## config.mk

```make
export PLATFORM = asap7
export DESIGN_NAME = serial_compare_ctrl
export DESIGN_NICKNAME = d
export VERILOG_FILES = /design/src/rtl/serial_compare_ctrl.sv
export SDC_FILE = /design/constraint.sdc
export NUM_CORES = 1
export LEC_CHECK = 0
export ABC_AREA = 1
export BUFFER_PORTS_ARGS = -buffer_cell BUFx2_ASAP7_75t_R
export CAP_MARGIN = 40
export CORE_MARGIN = 1.5
export CORE_UTILIZATION = 40
export CORNER = TC
export CTS_BUF_LIST = BUFx16f_ASAP7_75t_R
export DETAILED_ROUTE_END_ITERATION = 6
export GPL_TIMING_DRIVEN = 0
export PLACE_DENSITY = 0.6
export SYNTH_ARGS = -nofsm -noshare
export SYNTH_HDL_FRONTEND = slang
export SYNTH_SLANG_ARGS = --single-unit
```

## constraint.sdc

```tcl
# times in ps, capacitances in fF
create_clock -name clk -period 745 [get_ports clk]
set_clock_uncertainty 15 [all_clocks]
set_input_delay 74.5 -clock clk [delete_from_list [all_inputs] [get_ports clk]]
set_output_delay 74.5 -clock clk [all_outputs]
set_load 2 [all_outputs]
```

## src/rtl/serial_compare_ctrl.sv

```systemverilog
// -----------------------------------------------------------------------------
// serial_compare_ctrl
//
// Compares two WIDTH-bit unsigned operands using one shared 2-bit magnitude
// comparator slice, walking the operands MSB pair first at two bits per clock.
// The walk stops on the first unequal pair, so latency is 1..WIDTH/2 cycles.
//
// Ports
//   clk    in   1      rising-edge clock
//   rst_n  in   1      asynchronous active-low reset
//   start  in   1      compare request, sampled only while idle
//   a_in   in   WIDTH  operand A, captured on the accepting edge
//   b_in   in   WIDTH  operand B, captured on the accepting edge
//   busy   out  1      compare in progress
//   done   out  1      one-cycle pulse, eq/lt/gt were just updated
//   eq     out  1      A == B for the last completed compare
//   lt     out  1      A <  B for the last completed compare
//   gt     out  1      A >  B for the last completed compare
// -----------------------------------------------------------------------------

// 2-bit unsigned magnitude comparator slice.
module two_bit_comparator (
  input  logic [1:0] a,
  input  logic [1:0] b,
  output logic       eq,
  output logic       lt,
  output logic       gt
);

  assign eq = (a == b);
  assign lt = (a <  b);
  assign gt = (a >  b);

endmodule

module serial_compare_ctrl #(
  parameter int WIDTH = 8
) (
  input  logic             clk,
  input  logic             rst_n,
  input  logic             start,
  input  logic [WIDTH-1:0] a_in,
  input  logic [WIDTH-1:0] b_in,
  output logic             busy,
  output logic             done,
  output logic             eq,
  output logic             lt,
  output logic             gt
);

  localparam int STEPS = WIDTH / 2;
  localparam int CNT_W = (STEPS > 1) ? $clog2(STEPS) : 1;

  typedef enum logic {
    IDLE,
    CMP
  } state_t;

  state_t           state;
  logic [WIDTH-1:0] sa;
  logic [WIDTH-1:0] sb;
  logic [CNT_W-1:0] cnt;

  logic slice_eq;
  logic slice_lt;
  logic slice_gt;

  // The slice always looks at the current top pair; shifting the operands
  // left brings the next pair into view.
  two_bit_comparator u_slice (
    .a  (sa[WIDTH-1 -: 2]),
    .b  (sb[WIDTH-1 -: 2]),
    .eq (slice_eq),
    .lt (slice_lt),
    .gt (slice_gt)
  );

  // NOTE: every register, including the operand shift registers, is cleared
  // by reset so a mid-compare reset leaves no stale state behind; the
  // updates below use non-blocking assignments so all registers sample the
  // same pre-edge values regardless of statement order.
  always_ff @(posedge clk or negedge rst_n) begin
    if (!rst_n) begin
      state <= IDLE;
      sa    <= '0;
      sb    <= '0;
      cnt   <= '0;
      busy  <= 1'b0;
      done  <= 1'b0;
      eq    <= 1'b0;
      lt    <= 1'b0;
      gt    <= 1'b0;
    end else begin
      // done is a single-cycle pulse unless a completion re-asserts it.
      done <= 1'b0;

      case (state)
        IDLE: begin
          if (start) begin
            sa    <= a_in;
            sb    <= b_in;
            cnt   <= CNT_W'(STEPS - 1);
            busy  <= 1'b1;
            state <= CMP;
          end
        end

        CMP: begin
          if (!slice_eq) begin
            // First unequal pair decides the whole compare.
            eq    <= 1'b0;
            lt    <= slice_lt;
            gt    <= slice_gt;
            done  <= 1'b1;
            busy  <= 1'b0;
            state <= IDLE;
          end else if (cnt == '0) begin
            // Last pair equal and every earlier pair equal.
            eq    <= 1'b1;
            lt    <= 1'b0;
            gt    <= 1'b0;
            done  <= 1'b1;
            busy  <= 1'b0;
            state <= IDLE;
          end else begin
            sa  <= sa << 2;
            sb  <= sb << 2;
            cnt <= cnt - 1'b1;
          end
        end

        default: state <= IDLE;
      endcase
    end
  end

endmodule

```

==> results of run 1 <==
## area by class of cell
cell class                      instances  area [um2]  share of cell area, %
Clock inverter                          1      0.0729                  0.282
Multi-Input combinational cell         93        9.86                   38.1
Timing Repair Buffer                   23        1.68                   6.48
Sequential cell                        24        9.10                   35.2
Buffer                                  6       0.714                   2.76
Tap cell                               52        1.52                   5.86
Clock buffer                            3       0.962                   3.72
Inverter                               21       0.933                   3.61
Tie cell                               24        1.05                   4.06
## registers in the layout (all words and copies together) (netlist names)
name,cells
state,1
done,1
gt,1
sa,8
busy,1
eq,1
sb,8
lt,1
cnt,2
## metrics by stage
step / setup slack, ps / area [um2] / power (mW) / utilization (%)
floorplan: 483 / 21.7 / 0.213 / -
global placement: 454 / 24.8 / 0.231 / 49.7
detailed placement: 453 / 24.8 / 0.233 / 49.7
CTS: 460 / 25.9 / 0.277 / 51.7
global route: 449 / 25.9 / 0.286 / 51.7
finish: 462 / 25.9 / 0.274 / 51.7
## worst max-delay path: cells and delay by family, from the launching register on
family | cells | cell delay [ps]
DFF | 1 | 76
AOI/OAI and AO/OA | 1 | 54
and+or+nand+nor | 3 | 44
buffers and inverters | 1 | 38
xor gates and xnor gates | 1 | 34
## report_power, final
group	switching [mW]	total (mW)	internal [mW]
Sequential	0.0161	0.0843	0.0681
Clock	0.0147	0.0432	0.0285
Combinational	0.0868	0.147	0.0600
Total	0.118	0.274	0.157
## logic make-up (layout without fill, tap and decap cells)
family          count (synthesis)  in the layout  share of synthesized area, %
fa+ha+maj                       1              1                         0.636
buf+inv                        27             54                          7.98
simple gates                   53             53                          26.0
other cells                     1             24                         0.212
flops                          24             24                          44.1
compound gates                 35             35                          17.9
xor+xnor                        4              4                          3.25
## routing by layer
layer  track usage, %  wire [um]  vias to the layer above
M1                  -          -                      517
M2               10.2        139                      743
M6                  0          0                        0
M5               2.20         20                        0
M4               1.64         22                       16
M7                  0          0                        -
M3               10.0        187                       51
## how the worst min path moves through the flow
stage	depth (start not counted)	endpoint	startpoint	slack, ps
finish	1	lt	rst_n	38
global route	1	lt	rst_n	41
CTS	1	lt	rst_n	40
detailed placement	1	sb[0]	sb[0]	43
global placement	1	gt	gt	41
floorplan	0	busy	rst_n	38
## cell usage in the layout (no fill, tap or decap), drive strengths merged
cell type,instances
AND2,1
AO21,13
AOI21,13
BUF,32
DFFASRHQN,24
INV,22
MAJ,1
NAND2,11
NAND3,2
NOR2,38
OA21,1
OAI21,8
OR3,1
TIEHI,24
XNOR2,2
XOR2,2
==> summary.md, run 1 <==
| Metric | Value |
|---|---|
| Outcome | `complete, no violations` |
| FMAX | `3530 MHz` |
| WHS | `38.5 ps` |
| # IOs | `24` |
| Worst-Skew Late Latency | `between 30 and 40 ps` |
| Worst reg-to-reg setup slack | `about 460 ps` |
| Slew headroom | `66.2%` |
| Peak supply drop | `1910 uV` |
| Area Growth Syn to Fin | `25.4%` |
| Synth area leaders | `DFFASRHQNx1 (44%), NOR2x1 (12%), AOI21x1 (7.3%)` |
| Pins Over Slew Limit | `0` |
| Die area | `104 um2` |
| Critical path class | `register to register` |
| Drt pass-1 iters | `2` |
| Critical path capture point type | `register` |
| GRT Overall Usage | `4.93%` |
| Max cap viols | `0` |
| CTS sink cnt | `24` |
| H-tree levels | `1` |
| Synth Register Bits | `24` |
| Critical Path RT | `751 ps` |
| Via-to-Cell Ratio | `between 5 and 6` |
| Arr. time, crit path | `288 ps` |
| Critical Path Start Type | `register` |
| Root buffer cell | `BUFx16f` |
| Register clock-pin slew on the reported worst setup and hold paths | `11 ps` |
| Fraction of registers with async set/reset | `100%` |
| Hold Violations, Final | `0` |
| Static Leak | `around 16 nW` |
| Via count | `about 1300` |
| WL/cell | `1.50 um` |
| PostCTS Resize Cnt | `0` |
| Final period utilization | `38.0%` |
| Die span in y | `10.2 um` |
| Drc violations | `0` |
| Deepest clock path buffer count | `2` |
| Fin cells | `~250` |
| Critical path's largest stage delay | `between 70 and 80 ps` |
| CP max-delay cell | `DFFASRHQNx1` |
| Syn avg cell area | `0.142 um2` |
| Placeable Area | `50.0 um2` |
| NumNets Final | `~220` |
| Hold Buf Count CTS | `0` |
| Grt total ovfl | `0` |
| Tmin final | `283 ps` |
| Setup bufs post-CTS | `0` |
| Most common cell in the netlist | `NOR2x1` |
| Port buffer count | `23` |
| CP startpoint | `sb[7]` |
| Share of layout cells above drive strength 1 | `~25%` |
| Unrepaired setup endpoints after global routing | `no` |
| Vias in the first global route | `1402` |
| Hold Path Class | `input pin to async pin` |
| Initial DRC Count | `31` |
| Commonest cells post-synth | `NOR2x1 (28), DFFASRHQNx1 (24), INVx1 (20), AO21x1 (13), AOI21x1 (13)` |
| Count of cell types in the netlist | `21` |
| Die W | `just over 10 um` |
| First-pass GRT wire length | `639 um` |
| Worst flop-to-flop path startpoint | `sb[7]` |
| Post-Syn Instances | `145` |
| CTS tree | `built` |
| Warnings, synthesis | `1` |
| Routability congestion estimate | `about 0.50` |
| DP HPWL | `285 um` |
| Final TNS setup | `0 ps` |
| Row cnt | `26` |
| Reg2reg path depth | `6` |
| Post-Route WL | `around 370 um` |
| CTS buffer count | `3` |
| Filler cells | `277` |
| Top FF cell, synth | `DFFASRHQNx1` |
| Top cell type's share of synthesized area | `between 40% and 50%` |
| Post-DRT Antenna Nets | `0` |
| PD cells | `10600 mW/mm2` |
| Cell mode on critical path | `NOR2x2` |
| Diodes inserted | `0` |
| CP cell instances | `XNOR2x1, NAND3x1, OAI21x1, BUFx12f, NOR2x2, NOR2x2` |
| Sequential element share of the synthesized area | `44.1%` |
| Mapped cell area | `20.6 um2` |
| Starting Density | `41.3%` |
| Largest net degree at the start of global routing | `25` |
| FF-to-FF End | `sa[2]` |
| CP endpoint | `sa[2]` |
| Placed insts | `243` |
| Final setup fails | `0` |
| Worst Path Max Fanout | `10` |
| Tightest Pin Transition | `~110 ps` |
| Synth area leader | `DFFASRHQNx1` |
Note: power is estimated with default switching activity, not from simulation.
==> run 2: changes to the inputs <==
--- a/config.mk
+++ b/config.mk
@@ -5,7 +5,7 @@
 export SDC_FILE = /design/constraint.sdc
 export NUM_CORES = 1
 export LEC_CHECK = 0
-export ABC_AREA = 1
+export ABC_AREA = 0
 export BUFFER_PORTS_ARGS = -buffer_cell BUFx2_ASAP7_75t_R
 export CAP_MARGIN = 40
 export CORE_MARGIN = 1.5
@@ -14,7 +14,7 @@
 export CTS_BUF_LIST = BUFx16f_ASAP7_75t_R
 export DETAILED_ROUTE_END_ITERATION = 6
 export GPL_TIMING_DRIVEN = 0
-export PLACE_DENSITY = 0.6
+export PLACE_DENSITY = 0.62
 export SYNTH_ARGS = -nofsm -noshare
 export SYNTH_HDL_FRONTEND = slang
 export SYNTH_SLANG_ARGS = --single-unit
==> constraint.sdc (replaced) <==
# times in ps, capacitances in fF
create_clock -name clk -period 240 [get_ports clk]
set_clock_uncertainty 15 [all_clocks]
set_input_delay 24 -clock clk [delete_from_list [all_inputs] [get_ports clk]]
set_output_delay 24 -clock clk [all_outputs]
set_load 2 [all_outputs]
==> run 2 against run 1 <==
The run now ends with setup timing unresolved. Via count up 11%. Setup slack got worse by 470 ps. Area after synthesis is 5.6% lower. Highest routed layer unchanged.
==> summary.md, run 2 <==
| Metric | Value |
|---|---|
| Outcome | `finished, violations left` |
| Failing checks | `setup timing` |
| Worst Path Max Fanout | `5 (-5)` |
| Post-DRT Antenna Nets | `0 (unchanged)` |
| FF-to-FF End | `sa[7]` |
| Largest net degree at the start of global routing | `25 (unchanged)` |
| Max cap viols | `0 (unchanged)` |
| Die W | `9.98 um (-2.0%)` |
| Synth Register Bits | `24 (unchanged)` |
| Arr. time, crit path | `262 ps (-27 ps)` |
| Post-synthesis compound-gate area fraction | `24.0% (+6.1 points)` |
| Via count | `1469 (+11%)` |
| Fraction of registers with async set/reset | `100% (unchanged)` |
| Tightest Pin Transition | `110 ps (+1.34 ps)` |
| Post-Syn Instances | `141 (-2.8%)` |
| Worst reg-to-reg setup slack | `-6 ps (-468 ps)` |
| Deepest clock path buffer count | `2 (unchanged)` |
| Placeable Area | `47.0 um2 (-6.0%)` |
| CTS sink cnt | `24 (unchanged)` |
| Slew headroom | `65.8% (-0.42 points)` |
| Top Usage Layer GRT | `M2` |
| Vias in the first global route | `1357 (-3.2%)` |
| FMAX | `4070 MHz (+15%)` |
| # IOs | `24 (unchanged)` |
| Post-DP Area | `23.5 um2 (-5.2%)` |
| Largest family of logic cells by synthesized area | `compound AO/OA/AOI/OAI gates` |
| CTS tree | `built` |
| Worst-Skew Late Latency | `38 ps (about the same)` |
| Final setup fails | `11 (+11)` |
| Row cnt | `25 (-3.8%)` |
| Area Growth Syn to Fin | `31.2%` |
| Drt pass-1 iters | `2 (unchanged)` |
| Mapped cell area | `19.5 um2 (-5.6%)` |
| WHS | `3.57 ps (-34.9 ps)` |
| Register clock-pin slew on the reported worst setup and hold paths | `12 ps (about the same)` |
| Hold Violations, Final | `0 (unchanged)` |
| Die area | `99.6 um2 (-4.0%)` |
| GRT M2 Usage | `11.6% (+1.5 points)` |
| Top FF cell, synth | `DFFASRHQNx1` |
| Post-Route WL | `408 um (+10%)` |
| Root buffer cell | `BUFx16f` |
| Pins Over Slew Limit | `0 (unchanged)` |
| Peak supply drop | `7530 uV (+290%)` |
| Via-to-Cell Ratio | `5.92 (+10%)` |
| Critical path capture point type | `register` |
| First-pass GRT wire length | `649 um (+1.6%)` |
| Commonest cells post-synth | `INVx1 (26), DFFASRHQNx1 (24), AO21x1 (17), OR3x1 (13), AND2x2 (8)` |
| Critical Path RT | `256 ps (-495 ps)` |
| Static Leak | `17.2 nW (+6.4%)` |
| Simple-gate share of the synthesized area | `17.1% (-8.9 points)` |
| Overall power after layout | `0.846 mW (+210%)` |
| Final TNS setup | `-38.5 ps (-38.5 ps)` |
| Xor/xnor share of the synthesized area | `1.80% (-1.5 points)` |
| Hold Path Class | `input pin to async pin` |
| Diodes inserted | `0 (unchanged)` |
| Synth area leader | `DFFASRHQNx1` |
| Routability congestion estimate | `0.501 (+0.74%)` |
| Warnings, synthesis | `1 (unchanged)` |
| M4 Track Usage GR | `1.71% (+0.072 points)` |
| NumNets Final | `218 (+1.4%)` |
| WL/cell | `1.65 um (+9.8%)` |
| Share of layout cells above drive strength 1 | `33.8% (+8.7 points)` |
| Adder-cell share of the synthesized area | `0.674% (+0.038 points)` |
| DP HPWL | `294 um (+3.3%)` |
| Biggest regs | `sa x8, sb x8, cnt x2` |
| Critical path class | `register to register` |
| M3 GRT Util | `9.47% (-0.57 points)` |
| Starting Density | `41.4% (+0.17 points)` |
| Die span in y | `9.98 um (-2.0%)` |
| Commonest non-fill, non-tap cell in the layout | `INVx1` |
| PD cells | `33100 mW/mm2 (+210%)` |
| Worst flop-to-flop path startpoint | `sa[6]` |
| Unrepaired setup endpoints after global routing | `yes` |
| Synth area leaders | `DFFASRHQNx1 (47%), AO21x1 (7.6%), INVx1 (5.8%)` |
| Drc violations | `0 (unchanged)` |
| Count of cell types in the netlist | `23 (+9.5%)` |
| H-tree levels | `1 (unchanged)` |
| Tmin final | `246 ps (-37.2 ps)` |
| Port buffer count | `22 (-4.3%)` |
| Top cell type's share of synthesized area | `46.7% (+2.6 points)` |
| Most common cell in the netlist | `INVx1` |
| Grt total ovfl | `0 (unchanged)` |
| Critical Path Start Type | `register` |
| Initial DRC Count | `12 (-61%)` |
| Reg2reg path depth | `5 (-1)` |
| Final WS setup | `-5.73 ps (-468 ps)` |
| Most frequent cells in the layout | `INVx1 (25), DFFASRHQNx1 (24), TIEHIx1 (24)` |
| Final Cell Area | `25.6 um2 (-1.2%)` |
| CTS buffer count | `3 (unchanged)` |
| Sequential element share of the synthesized area | `46.7% (+2.6 points)` |
| Syn avg cell area | `0.138 um2 (-3.0%)` |
| Post-Place Setup Slack | `-27.4 ps (-481 ps)` |
| GRT Overall Usage | `5.04% (+0.11 points)` |
| Final period utilization | `102% (+64 points)` |
==> run 2: changes by cell type after synthesis, moves of 6 or more <==
| cell | previous run | this run |
|---|---|---|
| NOR2x1 | 28 | 3 |
| INVx1 | 20 | 26 |
| OR3x1 | 1 | 13 |
| NOR2x2 | 10 | 0 |
| OAI21x1 | 8 | 2 |
| OA211x2 | 0 | 7 |
| AND2x2 | 1 | 8 |
| AOI21x1 | 13 | 0 |
==> run 2: cell type report <==
| type | instances | area, um2 |
|---|---|---|
| repair buffers | 30 | 2.29 |
| multi-input cells | 83 | 8.70 |
| tie cells | 24 | 1.05 |
| plain buffers | 7 | 0.787 |
| well taps | 50 | 1.46 |
| flip-flops and latches | 24 | 9.10 |
| clock inverters | 1 | 0.0583 |
| clock buffers | 3 | 0.962 |
| fillers | 257 | 21.5 |
| inverters | 26 | 1.15 |
==> run 2: critical path, cell delays in order (launching register included) <==
cell	delay, ps
DFFASRHQNx1	71
XNOR2x1	38
NAND3x1	21
BUFx3	28
OR3x1	30
OA211x2	35
==> run 2: worst max path at each step <==
stage / start / end / slack, ps / cells past startpoint
after global placement: sa[7] / lt / -28 / 5
after detailed placement: sa[7] / lt / -27 / 5
final: sa[6] / sa[7] / -6 / 5
after global routing: sa[6] / sa[7] / -14 / 5
after floorplan: sa[7] / lt / -12 / 5
after CTS: sa[6] / sa[4] / -5 / 5
==> run 2: through the flow <==
step	utilization, %	cells
finish	54.4	248
global route	54.4	248
CTS	53.7	247
detailed placement	50.1	236
global placement	50.1	236
floorplan	-	164
==> run 2: metal layers <==
layer	wire length, um	vias to the layer above
M1	-	563
M2	153	813
M3	198	75
M4	35	18
M5	20	0
M6	0	0
M7	0	-
==> run 2: timing repair <==
item,4_1_cts,5_1_grt
gates resized for setup,2,3
setup buffers,6,1
endpoints found under the hold margin,24,0
pin swaps,10,5
hold buffers,1,0
endpoints found under the setup margin,21,17
==> run 2: cell families (layout without fill, tap and decap cells) <==
| kind of cell | Yosys count | count (layout) |
|---|---|---|
| buf+inv | 33 | 67 |
| flops | 24 | 24 |
| xor+xnor | 2 | 2 |
| simple gates | 37 | 37 |
| compound gates | 43 | 43 |
| fa+ha+maj | 1 | 1 |
| other cells | 1 | 24 |
==> run 2: report_power, final <==
part           internal, mW  switching (mW)  leakage, nW  total, mW
Combinational         0.243           0.228         11.3      0.471
Clock                0.0878          0.0447         1.59      0.132
Sequential            0.208          0.0350         4.39      0.243
Total                 0.538           0.308         17.2      0.846
==> run 3: changes to the inputs <==
--- a/config.mk
+++ b/config.mk
@@ -14,7 +14,7 @@
 export CTS_BUF_LIST = BUFx16f_ASAP7_75t_R
 export DETAILED_ROUTE_END_ITERATION = 6
 export GPL_TIMING_DRIVEN = 0
-export PLACE_DENSITY = 0.62
+export PLACE_DENSITY = 0.6
 export SYNTH_ARGS = -nofsm -noshare
 export SYNTH_HDL_FRONTEND = slang
 export SYNTH_SLANG_ARGS = --single-unit
==> constraint.sdc (replaced) <==
# times in ps, capacitances in fF
create_clock -name clk -period 245 [get_ports clk]
set_clock_uncertainty 15 [all_clocks]
set_input_delay 24.5 -clock clk [delete_from_list [all_inputs] [get_ports clk]]
set_output_delay 24.5 -clock clk [all_outputs]
set_load 2 [all_outputs]
==> run 3 against run 2 <==
The run still ends with setup timing unresolved. Fmax decreased by 0.22%. Register-to-register slack improved by 4 ps. Sequential cell count unchanged. Global-route usage increased by 0.21 points. Largest power group unchanged.
==> summary.md, run 3 (synthesis results as in run 2) <==
| Metric | Value |
|---|---|
| Root buffer cell | `BUFx16f` |
| First-pass GRT wire length | `679 um (+4.6%)` |
| Critical Path RT | `260 ps (+4 ps)` |
| Routability congestion estimate | `0.507 (+1.1%)` |
| Die W | `9.98 um (unchanged)` |
| Via-to-Cell Ratio | `6.23 (+5.2%)` |
| Peak supply drop | `6590 uV (-12%)` |
| Area Growth Syn to Fin | `30.2%` |
| Placeable Area | `47.0 um2 (unchanged)` |
| Static Leak | `17.0 nW (-1.5%)` |
| Final WS setup | `-1.28 ps (+4.46 ps)` |
| Register clock-pin slew on the reported worst setup and hold paths | `12 ps (about the same)` |
| NumNets Final | `217 (-0.46%)` |
| Filler cells | `260 (+1.2%)` |
| Largest net degree at the start of global routing | `25 (unchanged)` |
| Pins Over Slew Limit | `0 (unchanged)` |
| Critical path capture point type | `register` |
| Most frequent cells in the layout | `INVx1 (25), DFFASRHQNx1 (24), TIEHIx1 (24)` |
| Critical path's largest stage delay | `71 ps (about the same)` |
| H-tree levels | `1 (unchanged)` |
| Vias in the first global route | `1498 (+10%)` |
| Tmin final | `246 ps (+0.542 ps)` |
| Failing checks | `setup timing` |
| GRT Overall Usage | `5.25% (+0.21 points)` |
| Final core utilization | `53.9% (-0.43 points)` |
| Hold Path Class | `input pin to async pin` |
| Die span in y | `9.98 um (unchanged)` |
| CTS sink cnt | `24 (unchanged)` |
| Port buffer count | `22 (unchanged)` |
| Critical Path Start Type | `register` |
| Biggest regs | `sa x8, sb x8, cnt x2` |
| Starting Density | `41.4% (unchanged)` |
| Via count | `1533 (+4.4%)` |
| Critical path depth | `5 (unchanged)` |
| Critical path class | `register to register` |
| Final period utilization | `101% (-1.9 points)` |
| CTS buffer count | `3 (unchanged)` |
| Worst reg-to-reg setup slack | `-1 ps (+4 ps)` |
| Post-Place Setup Slack | `-25.4 ps (+1.98 ps)` |
| Final TNS setup | `-1.28 ps (+37.2 ps)` |
| PD cells | `32500 mW/mm2 (-1.7%)` |
| Outcome | `finished, violations left` |
| CP endpoint | `sa[7]` |
| CP top delay family | `flip-flops` |
| Unrepaired setup endpoints after global routing | `yes` |
| Drc violations | `0 (unchanged)` |
| Reg2reg path depth | `5 (unchanged)` |
| Deepest clock path buffer count | `2 (unchanged)` |
| Final setup fails | `1 (-10)` |
| Diodes inserted | `0 (unchanged)` |
| Commonest non-fill, non-tap cell in the layout | `INVx1` |
| Slew headroom | `66.7% (+0.93 points)` |
| Worst flop-to-flop path startpoint | `sa[6]` |
| FF-to-FF End | `sa[7]` |
| DP HPWL | `308 um (+4.8%)` |
| Hold Violations, Final | `0 (unchanged)` |
| WL/cell | `1.73 um (+5.0%)` |
| # IOs | `24 (unchanged)` |
| Overall power after layout | `0.825 mW (-2.5%)` |
| Post-Route WL | `425 um (+4.2%)` |
| Drt pass-1 iters | `2 (unchanged)` |
| CP cell instances | `XNOR2x1, NAND3x1, BUFx3, OR3x1, OA211x2` |
| Worst-Skew Late Latency | `37 ps (about the same)` |
| Worst Path Max Fanout | `5 (unchanged)` |
| Share of layout cells above drive strength 1 | `32.7% (-1.2 points)` |
| Max cap viols | `0 (unchanged)` |
| CTS tree | `built` |
| Post-DRT Antenna Nets | `0 (unchanged)` |
| Worst Path Buf+Inv | `1 (unchanged)` |
| CP startpoint | `sa[6]` |
| Row cnt | `25 (unchanged)` |
| Arr. time, crit path | `261 ps (about the same)` |
| Initial DRC Count | `27 (+15)` |
| FMAX | `4060 MHz (-0.22%)` |
| CP max-delay cell | `DFFASRHQNx1` |
| Die area | `99.6 um2 (unchanged)` |
| Grt total ovfl | `0 (unchanged)` |
| Tightest Pin Transition | `107 ps (-2.98 ps)` |
run 3: cell count changes in the layout (fill, tap and decap cells not counted):
cell	delta
NAND2x2	-1
BUFx3	-1
NAND2x1	+1
INVx2	-1
run 3: layout make-up:
type                       instances  area [um2]  share of cell area, %
timing repair buffer              29        2.20                   8.68
tie                               24        1.05                   4.14
clock buffer                       3       0.962                   3.80
buffer                             7       0.787                   3.11
tap                               50        1.46                   5.75
sequential                        24        9.10                   35.9
inverter                          26        1.15                   4.54
multi-input combinational         83        8.65                   34.1
run 3: how the worst min path moves through the flow:
stage / end / slack (ps) / cells after the start
3_5_place_dp: done / 31 / 1
6_report: done / 4 / 2
5_1_grt: sb[2] / 4 / 2
3_3_place_gp: done / 30 / 1
4_1_cts: sb[2] / 5 / 2
2_1_floorplan: busy / -12 / 0
run 3: power by group:
part / switching, mW / leakage (nW) / internal [mW]
combinational: 0.229 / 11.1 / 0.233
clock: 0.0409 / 1.53 / 0.0850
sequential: 0.0341 / 4.39 / 0.203
run 3: routing by layer:
| metal | vias up | global-route usage, % | wire length [um] |
|---|---|---|---|
| M1 | 560 | - | - |
| M2 | 878 | 10.7 | 161 |
| M3 | 82 | 11.1 | 213 |
| M4 | 13 | 1.67 | 31 |
| M5 | 0 | 1.90 | 19 |
| M6 | 0 | 0 | 0 |
| M7 | - | 0 | 0 |
run 3: what timing repair did:
item,CTS,global route
endpoints found under the setup margin,19,14
hold endpoints to repair,24,0
resized for setup,0,4
setup buffers,5,1
hold buffers,1,0
gates cloned,0,0
pin swaps,3,6
run 3: stage by stage:
step / hold WS [ps] / instance area [um2] / cells
after CTS: 5.22 / 25.0 / 245
after floorplan: -11.7 / 20.5 / 164
final: 3.74 / 25.4 / 246
after global placement: 30.3 / 23.5 / 236
after global routing: 4.47 / 25.4 / 246
after detailed placement: 31.0 / 23.5 / 236
